<file path="src/rtl/ps2_pkg.sv">
// ps2_pkg: shared state encoding, command constants and frame helper for the PS/2 host path
package ps2_pkg;

    typedef enum logic [3:0] {
        IDLE,
        INHIBIT,
        RTS,
        WAIT_FIRST,
        SEND,
        ACK,
        WAIT_IDLE,
        DONE,
        ERR
    } state_t;

    localparam int TIMER_W = 21;

    localparam logic [7:0] CMD_SET_LEDS = 8'hED;
    localparam logic [7:0] CMD_RESET    = 8'hFF;
    localparam logic [7:0] RESP_ACK     = 8'hFA;

    // Shift-out order is d0..d7 then odd parity, LSB first.
    function automatic logic [8:0] frame_of(input logic [7:0] d);
        return {~^d, d};
    endfunction

endpackage

</file>
<file path="src/rtl/ps2_line_filter.sv">
// ps2_line_filter: 2-FF synchronizer, stability filter and falling-edge detect for one PS/2 line
module ps2_line_filter #(
    parameter int FILTER_LEN = 8
) (
    input  logic clk,
    input  logic rst,
    input  logic line_in,
    output logic filt,
    output logic fall
);

    localparam int CW = $clog2(FILTER_LEN + 1);

    logic [1:0]    sync;
    logic [CW-1:0] cnt;
    logic          prev;

    always_ff @(posedge clk) begin
        if (rst) begin
            sync <= 2'b11;
            cnt  <= '0;
            filt <= 1'b1;
            prev <= 1'b1;
        end else begin
            sync <= {sync[0], line_in};
            prev <= filt;
            if (sync[1] == filt)
                cnt <= '0;
            else if (cnt == CW'(FILTER_LEN - 1)) begin
                filt <= sync[1];
                cnt  <= '0;
            end else
                cnt <= cnt + CW'(1);
        end
    end

    assign fall = prev & ~filt;

endmodule

</file>
<file path="src/rtl/ps2_host_tx.sv">
// ps2_host_tx: PS/2 host-to-device command transmitter (inhibit, request-to-send, 11 clocks + ACK)
module ps2_host_tx
    import ps2_pkg::*;
#(
    parameter int INHIBIT_CYCLES     = 12000,
    parameter int RTS_CYCLES         = 200,
    parameter int FIRST_EDGE_TIMEOUT = 1500000,
    parameter int PACKET_TIMEOUT     = 200000,
    parameter int FILTER_LEN         = 8
) (
    input  logic       clk,
    input  logic       rst,
    input  logic       tx_start,
    input  logic [7:0] tx_data,
    input  logic       ps2_clk_in,
    input  logic       ps2_data_in,
    output logic       ps2_clk_oe,
    output logic       ps2_data_oe,
    output logic       tx_busy,
    output logic       tx_done,
    output logic       tx_err
);

    state_t               state, state_d;
    logic [TIMER_W-1:0]   timer, timer_d, timer_inc;
    logic [8:0]           shift, shift_d;
    logic [3:0]           bitcnt, bitcnt_d;
    logic                 clk_oe_d, data_oe_d, busy_d;
    logic                 clk_f, clk_fall, data_f, data_fall_unused;
    logic                 pkt_to;

    ps2_line_filter #(.FILTER_LEN(FILTER_LEN)) u_clk_filt (
        .clk     (clk),
        .rst     (rst),
        .line_in (ps2_clk_in),
        .filt    (clk_f),
        .fall    (clk_fall)
    );

    ps2_line_filter #(.FILTER_LEN(FILTER_LEN)) u_data_filt (
        .clk     (clk),
        .rst     (rst),
        .line_in (ps2_data_in),
        .filt    (data_f),
        .fall    (data_fall_unused)
    );

    assign timer_inc = (timer == '1) ? timer : timer + TIMER_W'(1);
    assign pkt_to    = timer >= TIMER_W'(PACKET_TIMEOUT);
    assign tx_done   = state == DONE;
    assign tx_err    = state == ERR;

    always_ff @(posedge clk) begin
        if (rst) begin
            state       <= IDLE;
            timer       <= '0;
            shift       <= '0;
            bitcnt      <= '0;
            ps2_clk_oe  <= 1'b0;
            ps2_data_oe <= 1'b0;
            tx_busy     <= 1'b0;
        end else begin
            state       <= state_d;
            timer       <= timer_d;
            shift       <= shift_d;
            bitcnt      <= bitcnt_d;
            ps2_clk_oe  <= clk_oe_d;
            ps2_data_oe <= data_oe_d;
            tx_busy     <= busy_d;
        end
    end

    // The packet timer is cleared only on entry to SEND, so it spans SEND, ACK and WAIT_IDLE.
    always_comb begin
        state_d   = state;
        timer_d   = timer_inc;
        shift_d   = shift;
        bitcnt_d  = bitcnt;
        clk_oe_d  = ps2_clk_oe;
        data_oe_d = ps2_data_oe;
        busy_d    = tx_busy;
        case (state)
            IDLE: begin
                timer_d = '0;
                if (tx_start) begin
                    shift_d  = frame_of(tx_data);
                    busy_d   = 1'b1;
                    clk_oe_d = 1'b1;
                    state_d  = INHIBIT;
                end
            end
            INHIBIT: if (timer == TIMER_W'(INHIBIT_CYCLES - 1)) begin
                data_oe_d = 1'b1;
                timer_d   = '0;
                state_d   = RTS;
            end
            RTS: if (timer == TIMER_W'(RTS_CYCLES - 1)) begin
                clk_oe_d = 1'b0;
                timer_d  = '0;
                bitcnt_d = '0;
                state_d  = WAIT_FIRST;
            end
            WAIT_FIRST: begin
                if (clk_fall) begin
                    data_oe_d = ~shift[0];
                    shift_d   = shift >> 1;
                    bitcnt_d  = 4'd1;
                    timer_d   = '0;
                    state_d   = SEND;
                end else if (timer >= TIMER_W'(FIRST_EDGE_TIMEOUT))
                    state_d = ERR;
            end
            SEND: begin
                if (pkt_to)
                    state_d = ERR;
                else if (clk_fall && bitcnt == 4'd9) begin
                    data_oe_d = 1'b0;
                    state_d   = ACK;
                end else if (clk_fall) begin
                    data_oe_d = ~shift[0];
                    shift_d   = shift >> 1;
                    bitcnt_d  = bitcnt + 4'd1;
                end
            end
            ACK: begin
                if (pkt_to)
                    state_d = ERR;
                else if (clk_fall)
                    state_d = data_f ? ERR : WAIT_IDLE;
            end
            WAIT_IDLE: begin
                if (pkt_to)
                    state_d = ERR;
                else if (clk_f && data_f)
                    state_d = DONE;
            end
            DONE: begin
                busy_d  = 1'b0;
                state_d = IDLE;
            end
            ERR: begin
                busy_d  = 1'b0;
                state_d = IDLE;
            end
            default: state_d = IDLE;
        endcase
        if (state_d == ERR) begin
            clk_oe_d  = 1'b0;
            data_oe_d = 1'b0;
        end
    end

endmodule

</file>
<file path="config.mk">
export PLATFORM = asap7
export DESIGN_NAME = ps2_host_tx
export DESIGN_NICKNAME = d
export VERILOG_FILES = /design/src/rtl/ps2_pkg.sv /design/src/rtl/ps2_line_filter.sv /design/src/rtl/ps2_host_tx.sv
export SDC_FILE = /design/constraint.sdc
export NUM_CORES = 1
export LEC_CHECK = 0
export BUFFER_PORTS_ARGS = -buffer_cell BUFx4_ASAP7_75t_R
export CAP_MARGIN = 20
export CORE_AREA = 1 1 10.6 10.8
export CORNER = BC
export DETAILED_ROUTE_END_ITERATION = 6
export DIE_AREA = 0 0 11.6 11.8
export GPL_TIMING_DRIVEN = 0
export HOLD_SLACK_MARGIN = 8.0
export PLACE_DENSITY = 0.75
export SYNTH_ARGS = -nofsm -noshare
export SYNTH_HDL_FRONTEND = slang
export SYNTH_SLANG_ARGS = --single-unit
</file>
<file path="constraint.sdc">
# times in ps, capacitances in fF
create_clock -name clk -period 330 [get_ports clk]
set_clock_uncertainty 15 [all_clocks]
set_input_delay 33 -clock clk [delete_from_list [all_inputs] [get_ports clk]]
set_output_delay 33 -clock clk [all_outputs]
set_load 5 [all_outputs]
</file>
Word level (Yosys, flattened, before mapping)
Cells that the tools add are included.
{ "totals": {"inputBits": 13, "ff_bits": 56} }
{ "classes": {"muxes": 38, "addsub": 4, "n_reduce_logical": 20, "n_eq_ne": 24, "n_bitwise": 5, "order_cmp": 2} }
{ "ops": {"columns": ["op", "count"], "rows": [
  ["21-bit 2-to-1 mux", 4],
  ["21-bit one-hot mux with 4 select lines", 1],
  ["4-bit 2-to-1 mux", 17],
  ["9-bit 2-to-1 mux", 4],
  ["4-bit one-hot mux with 7 select lines", 1],
  ["9-bit one-hot mux with 3 select lines", 1],
  ["4-bit by 3-bit equality test with 1-bit output, second input constant", 6],
  ["21-bit by 1-bit adder with 21-bit output, second input constant", 1],
  ["21-bit by 14-bit equality test with 1-bit output, second input constant", 1],
  ["21-bit equality test, second input constant", 1],
  ["21-bit by 8-bit equality test with 1-bit output, second input constant", 1],
  ["21-bit by 18-bit >= comparator with 1-bit output, second input constant", 1],
  ["21-bit >= comparator, second input constant", 1],
  ["2-bit inequality test, second input constant", 7],
  ["4-bit by 1-bit adder with 4-bit output, second input constant", 3],
  ["4-bit equality test, second input constant", 3],
  ["4-bit one-hot mux with 3 select lines", 1],
  ["3-bit nonzero test", 3],
  ["4-bit by 2-bit equality test with 1-bit output, second input constant", 2],
  ["8-bit XNOR reduction", 1],
  ["1-bit 2-to-1 mux", 6],
  ["2-bit AND reduction", 3],
  ["3-bit AND reduction", 2],
  ["6-bit AND reduction", 1],
  ["other kinds (12)", 21]
]} }

Longest topological paths before layout
Gate-level depths: netlist of run 1.
{ "depth": {"word_depth": 8, "mapped_depth": 8} }

Cells and area by module
Synthesis of run 1 repeated with hierarchy kept, for this count alone.
{ "unflattened": {"cells_unflattened": 373, "hier_area_um2": 47.545} }
{ "by_module_without_submodules": {"columns": ["mod", "area_per_inst_um2", "n_inst", "seq_area_each_um2", "cells_per_inst"], "rows": [
  ["ps2_host_tx", 39.293, 1, 11.956, 317],
  ["ps2_line_filter", 4.126, 2, 2.333, 28]
]} }

Least setup slack after synthesis of run 1
No wires, ideal clock.
{ "synth_timing": {"kind": "register to register", "startpoint": "reg timer[3]", "endpoint": "reg timer[11]", "setup_ps": 14.9, "slack_ps": 88.7, "path_buffers": 2, "arrival_time_ps": 211.4, "path_stages_with_launch": 9, "period_less_slack_ps": 241.3, "path_cell_list": "DFFHQNx1 > BUFx6f > OR5x1 > OR4x1 > BUFx6f > OAI21x1 > OR4x2 > XNOR2x1 > AND2x4"} }
{ "synth_via": {"elab_chain_cells": 4, "word_cells_on_any_way": 9, "cone_classes": "1 x add/sub; 3 x eq/ne; 5 x mux"} }
{ "synth_rtl": {"columns": ["item", "line", "rtl"], "rows": [
  ["start, declared", "ps2_host_tx.sv:25", "logic [TIMER_W-1:0] timer, timer_d, timer_inc;"],
  ["start signal, assigned", "ps2_host_tx.sv:64", "timer <= timer_d;"],
  ["21-bit by 1-bit adder with 21-bit output / 21-bit equality test (equally long branches)", "ps2_host_tx.sv:48", "assign timer_inc = (timer == '1) ? timer : timer + TIMER_W'(1);"],
  ["21-bit 2-to-1 mux", "ps2_host_tx.sv:48", null],
  ["21-bit 2-to-1 mux (on tied branches)", "ps2_host_tx.sv:104, ps2_host_tx.sv:92, ps2_host_tx.sv:97", null],
  ["21-bit one-hot mux with 4 select lines *", "ps2_host_tx.sv:82", "case (state)"]
]} }
Every way passes the cells marked *; elsewhere a longest branch is shown, timed or not.
A chain may end at the register's enable or synchronous reset.

Worst setup path in the final report of run 1
{ "layout_timing": {"startpoint": "reg timer[18]", "endpoint": "reg shift[2]"} }
{ "layout_via": {"elab_chain_cells": 3} }
{ "layout_rtl": {"columns": ["item", "line", "rtl"], "rows": [
  ["21-bit by 18-bit >= comparator with 1-bit output", "ps2_host_tx.sv:49", "assign pkt_to = timer >= TIMER_W'(PACKET_TIMEOUT);"],
  ["2-bit inequality test (no line)", null, null],
  ["4-bit AND reduction (no line)", null, null],
  ["end signal, assigned", "ps2_host_tx.sv:65", "shift <= shift_d;"],
  ["end, declared", "ps2_host_tx.sv:26", "logic [8:0] shift, shift_d;"]
]} }
Every way passes these cells.

==> impl_metrics.tcl, run 1 <==
set metrics [dict create \
    grt_max_degree 16 \
    endpoint "shift[2]" \
    crit_type "flip-flop to flip-flop" \
    tns_ps 0 \
    layout_common_cells "DFFHQNx1, INVx1, AND3x1, AND2x2, NOR2x1" \
    yosys_warnings 1 \
    grt.overflow.total 0 \
    reg2reg_slack_ps 77 \
    worstPathRequired_ps 350 \
    cp_data_arrival_time_ps 273 \
    num_io_pins 18 \
    pre_cts_ws_ps 79.2 \
    synth_top_area_share_pct 35.3 \
    syn_area_um2 46.3 \
    crit_start "timer[18]" \
    die-area_um2 137 \
    synth.top_cells.by_area "DFFHQNx1, AND3x1, AND2x2" \
    slew_viol_final 0 \
    grt_pass1_wl_mm 1.29 \
    die_width_um 11.6 \
    cts_htree_levels 2 \
    ys_async_sr_fraction_pct 0 \
    clkSlewWorstSetupHoldPaths_ps 35 \
    tightest_slew_ps 46.6 \
    io_buffers 17 \
    power.leakage_nw 34.2 \
    coreArea_um2 92.9 \
    irDropWorstVdd_mv 2.27 \
    syn2layout_area_growth_pct 10.5 \
    crit_fanout 10 \
    dpl-instance-area_um2 50.1 \
    p_comb_share_pct 12.2 \
    timing.rr.start "timer[18]" \
    die_y_um 11.8 \
    switching_share_pct 23.7 \
    cts_buffer_depth 2 \
    hold_path_depth 3 \
    clock_power_share_pct 27.7 \
    final_common_cell "DFFHQNx1" \
    end_kind "flip-flop" \
    hpwl_um 571 \
    routedWlPerCell_um 1.60 \
    slew_headroom_pct 85.4 \
    syn_area_per_cell_um2 0.124 \
    fin_ws_ps 77.0 \
    row_count 36 \
    layout_min_cycle_time_ps 253 \
    vias_per_cell 6.84 \
    nNetsFinal 414 \
    power_frac_seq_pct 60.1 \
    layout.cells.non_filler 473 \
    vias 3237 \
    yosysSeqAreaShare_pct 35.3 \
    finalInstanceArea_um2 51.2 \
    place.gp.congestion 0.550 \
    clock-sinks 56 \
    status "complete, no violations" \
    ys_types 34 \
    r2r_end "shift[2]" \
    dp.cells 461 \
    ff2ff_path_depth 7 \
    hold_viol 0 \
    post_cts_resized 0 \
    drt_wl_total_um 757 \
    clock_latency_ps 43 \
    grt_pass1_vias 3022 \
    initial_core_util_pct 49.8 \
    drive_gt1_share_pct 34.2 \
    clock.fmax_mhz 3950 \
    intPower_uw 339 \
    drtPass1Iterations 3 \
    syn-num-nets 385 \
    startpoint_type "flip-flop" \
    period_share_pct 76.7 \
    grtUsageTotal_pct 7.06 \
    cts_setup_buffers 0 \
    cts_tree "done" \
    fillers 523 \
    setup_viol 0 \
    regArea_um2 16.3 \
    num_antenna_cells 0 \
    cap_violations 0 \
    synthFlopType "DFFHQNx1" \
    cts_buffers 5 \
    whs_ps 12.3 \
    synth-seq-cells 56 \
    drt_iter0_markers 79 \
    cts-root-buf "BUFx2" \
    rsz0062_at_grt "false" \
    drc_errors 0 \
    yosys.area.top_type "DFFHQNx1" \
    multi_input_area_um2 26.5 \
    final_core_util_pct 55.1 \
    syn_inst 372 \
    drt.antenna.violating_nets 0 \
    power_switching_uw 105 \
    p_per_area_nw_per_um2 8680 \
    power.total_uw 444 \
    worstHoldPathType "input port to flip-flop" \
]
how the worst min path moves through the flow:
stage | from | end | slack, ps
floorplan | u_clk_filt.sync[0] | u_clk_filt.sync[1] | 15
global placement | u_clk_filt.sync[0] | u_clk_filt.sync[1] | 16
detailed placement | u_data_filt.sync[0] | u_data_filt.sync[1] | 16
CTS | tx_start | tx_busy | 11
global route | tx_start | tx_busy | 10
finish | tx_start | tx_busy | 12
routing by layer:
| metal | up-vias | part of all wire [%] | routed length [µm] | track usage (%) |
|---|---|---|---|---|
| M6 | 0 | 0 | 0 | 0 |
| M5 | 0 | 2.0 | 15 | 1.53 |
| M3 | 111 | 52 | 394 | 15.4 |
| M2 | 1764 | 40 | 305 | 15.6 |
| M1 | 1345 | - | - | - |
| M7 | - | 0 | 0 | 0 |
| M4 | 17 | 5.4 | 41 | 1.60 |
critical path, stage by stage (launching register included):
cell and delay, ps:
DFFHQNx1 58, AND3x1 22, AND4x1 24, AOI21x1 19, AO22x2 33, BUFx4f 22, NOR2x1 22, OA211x2 26
layout make-up:
type | count | share of cell area, %
tap | 72 | 4.10
multi-input combinational | 257 | 51.8
sequential | 56 | 31.9
timing repair buffer | 22 | 4.10
clock buffer | 7 | 1.31
buffer | 21 | 3.56
inverter | 38 | 3.25
power by group through the flow:
stage / Sequential (mW) / Clock (mW) / Combinational (mW)
final: 0.267 / 0.123 / 0.0542
after global routing: 0.268 / 0.132 / 0.0566
after CTS: 0.267 / 0.125 / 0.0544
after detailed placement: 0.277 / 0 / 0.0529
after global placement: 0.277 / 0 / 0.0527
after floorplan: 0.276 / 0 / 0.0420
kinds of logic (layout without fill, tap and decap cells):
logic type,Yosys count,count (layout),share of synthesized area [%]
XOR/XNOR,17,17,5.98
buffers and inverters,59,88,7.53
AND/OR/NAND/NOR,178,178,36.5
AO/OA/AOI/OAI,62,62,14.7
flip-flops,56,56,35.3
synthesized netlist by cell type (5+ instances only):
| library cell | n |
|---|---|
| AND4x1 | 12 |
| AND3x1 | 27 |
| AO21x1 | 11 |
| AND2x2 | 26 |
| AND5x1 | 5 |
| XNOR2x2 | 7 |
| OAI21x1 | 11 |
| OR2x2 | 9 |
| XOR2x2 | 7 |
| DFFHQNx1 | 56 |
| INVx1 | 38 |
| OR4x1 | 18 |
| OR3x1 | 24 |
| NAND2x1 | 19 |
| OA21x2 | 16 |
| NOR2x1 | 25 |
| BUFx2 | 13 |
| OA211x2 | 13 |
| AOI21x1 | 5 |
state kept, by name, indices dropped and copies added, names as in the netlist:
signal	count
timer	21
shift	9
bitcnt	4
state	4
u_clk_filt.cnt	4
u_data_filt.cnt	4
u_clk_filt.sync	2
u_data_filt.sync	2
ps2_clk_oe	1
ps2_data_oe	1
tx_busy	1
u_clk_filt.filt	1
u_clk_filt.prev	1
u_data_filt.filt	1
what timing repair did:
| item | 4_1_cts | 5_1_grt |
|---|---|---|
| endpoints found under the hold margin | 3 | 0 |
| hold buffers | 5 | 0 |
| setup endpoints to repair | 0 | 0 |
No activity file was read; power rests on OpenSTA's default activity.
==> inputs of run 2 (changes only) <==
--- a/config.mk
+++ b/config.mk
@@ -13,7 +13,7 @@
 export DIE_AREA = 0 0 11.6 11.8
 export GPL_TIMING_DRIVEN = 0
 export HOLD_SLACK_MARGIN = 8.0
-export PLACE_DENSITY = 0.75
+export PLACE_DENSITY = 0.78
 export SYNTH_ARGS = -nofsm -noshare
 export SYNTH_HDL_FRONTEND = slang
 export SYNTH_SLANG_ARGS = --single-unit
==> constraint.sdc (replaced) <==
# times in ps, capacitances in fF
create_clock -name clk -period 230 [get_ports clk]
set_clock_uncertainty 15 [all_clocks]
set_input_delay 23 -clock clk [delete_from_list [all_inputs] [get_ports clk]]
set_output_delay 23 -clock clk [all_outputs]
set_load 5 [all_outputs]
==> impl_metrics.tcl, run 2 (synthesis results as in run 1) <==
set metrics [dict create \
    status "complete, no violations" \
    grt_max_degree 17 \
    die_width_um 11.6 \
    startpoint_type "flip-flop" \
    coreArea_um2 92.9 \
    crit_fanout 7 \
    tightest_slew_ps 47.7 \
    end_kind "flip-flop" \
    drt.antenna.violating_nets 0 \
    worstPathRequired_ps 257 \
    hold_viol 0 \
    cts_buffers 5 \
    slowest_delay_ps 51 \
    num_io_pins 18 \
    initial_core_util_pct 49.8 \
    r2r_end "timer[12]" \
    layout_min_cycle_time_ps 230 \
    vias_per_cell 6.75 \
    wl_m2_um 324 \
    routedWlPerCell_um 1.65 \
    drive_gt1_share_pct 43.7 \
    grt.overflow.total 0 \
    finalInstanceArea_um2 56.0 \
    m4WireLength_um 74 \
    p_per_area_nw_per_um2 12200 \
    ff2ff_path_depth 7 \
    slew_viol_final 0 \
    period_share_pct 100 \
    row_count 36 \
    syn2layout_area_growth_pct 20.9 \
    path_cells "AND5x2, AND5x1, AND4x1, NOR2x1, OA21x2, BUFx6f, OA211x2" \
    dpl-instance-area_um2 50.3 \
    hpwl_um 585 \
    largestRegisters "timer (21), shift (9)" \
    clock-sinks 56 \
    endpoint "timer[12]" \
    rsz0062_at_grt "true" \
    die_y_um 11.8 \
    irDropWorstVdd_mv 3.59 \
    cts_buffer_depth 2 \
    path_delay_family "simple AND/OR/NAND/NOR gates" \
    vias 3498 \
    drc_errors 0 \
    crit_type "flip-flop to flip-flop" \
    cts-root-buf "BUFx2" \
    nNetsFinal 458 \
    place.gp.congestion 0.540 \
    worst-path-stages 7 \
    grtUsageTotal_pct 7.65 \
    worstHoldPathType "input port to flip-flop" \
    timing.rr.start "timer[18]" \
    fillers 498 \
    critical_path_buf_inv_count 1 \
    final_common_cell "BUFx3" \
    layout_common_cells "BUFx3, DFFHQNx1, INVx1, AND3x1, AND2x2" \
    drt_iter0_markers 58 \
    tns_ps 0 \
    slew_headroom_pct 85.1 \
    slowest_stage "DFFHQNx2" \
    reg2reg_slack_ps 0.06 \
    clock.fmax_mhz 4350 \
    drtPass1Iterations 3 \
    largest_reg_flops 21 \
    cp_data_arrival_time_ps 257 \
    crit_start "timer[18]" \
    grt_pass1_vias 3194 \
    clkSlewWorstSetupHoldPaths_ps 37 \
    die-area_um2 137 \
    cts_htree_levels 2 \
    clock_latency_ps 44 \
    grt_pass1_wl_mm 1.40 \
    setup_viol 0 \
    power.leakage_nw 41.9 \
    io_buffers 17 \
    num_antenna_cells 0 \
    largest-register "timer" \
    drt_wl_total_um 857 \
    cap_violations 0 \
    cts_tree "done" \
    routed-wl-m3_um 447 \
]
## run 2: metal layers
metal	vias to the layer above	GRT usage [%]	part of all wire (%)
M7	-	0	0
M4	12	1.54	8.6
M6	0	0	0
M2	1868	17.6	38
M5	0	1.32	1.2
M1	1434	-	-
M3	184	16.5	52
## run 2: final cells by class
class,count,area (µm²),area share (%)
plain buffers,19,1.78,3.18
well taps,72,2.10,3.75
inverters,38,1.68,2.99
repair buffers,68,6.25,11.2
flip-flops and latches,56,16.5,29.4
multi-input cells,257,26.8,47.8
clock buffers,8,0.948,1.69
## run 2: how the worst min path moves through the flow
stage	start	endpoint	slack (ps)	cells after the start
detailed placement	u_data_filt.sync[0]	u_data_filt.sync[1]	16	1
finish	rst	bitcnt[3]	9	5
global placement	u_data_filt.sync[0]	u_data_filt.sync[1]	16	1
floorplan	ps2_clk_in	u_clk_filt.sync[0]	13	1
CTS	rst	bitcnt[3]	8	5
global route	rst	bitcnt[3]	9	5
## run 2: what timing repair did
action / 4_1_cts / 5_1_grt
setup buffers: 27 / 16
resized for setup: 11 / 8
endpoints found under the setup margin: 31 / 31
hold endpoints to repair: 9 / 0
hold buffers: 8 / 0
pin swaps: 13 / 13
## run 2: report_power, final
part           internal [mW]  switching [mW]  total [mW]
Combinational         0.0480          0.0353      0.0834
Clock                 0.0998           0.116       0.215
Sequential             0.377         0.00627       0.383
## run 2: worst min-delay path, cell delays in order
cell and delay, ps:
BUFx2 10, BUFx4 17, OR3x1 11, INVx1 4, AO33x2 16
## run 2: stage by stage
step                utilization [%]  total power [mW]  setup WS [ps]  std cells  hold WS [ps]
floorplan                         -             0.457          -5.99        372          12.6
global placement               54.1             0.473          -17.0        461          15.9
detailed placement             54.1             0.474          -18.1        461          15.9
CTS                            58.7             0.683          -1.05        504          8.05
global route                   60.3             0.697          -2.36        518          8.81
finish                         60.3             0.682         0.0610        518          8.50
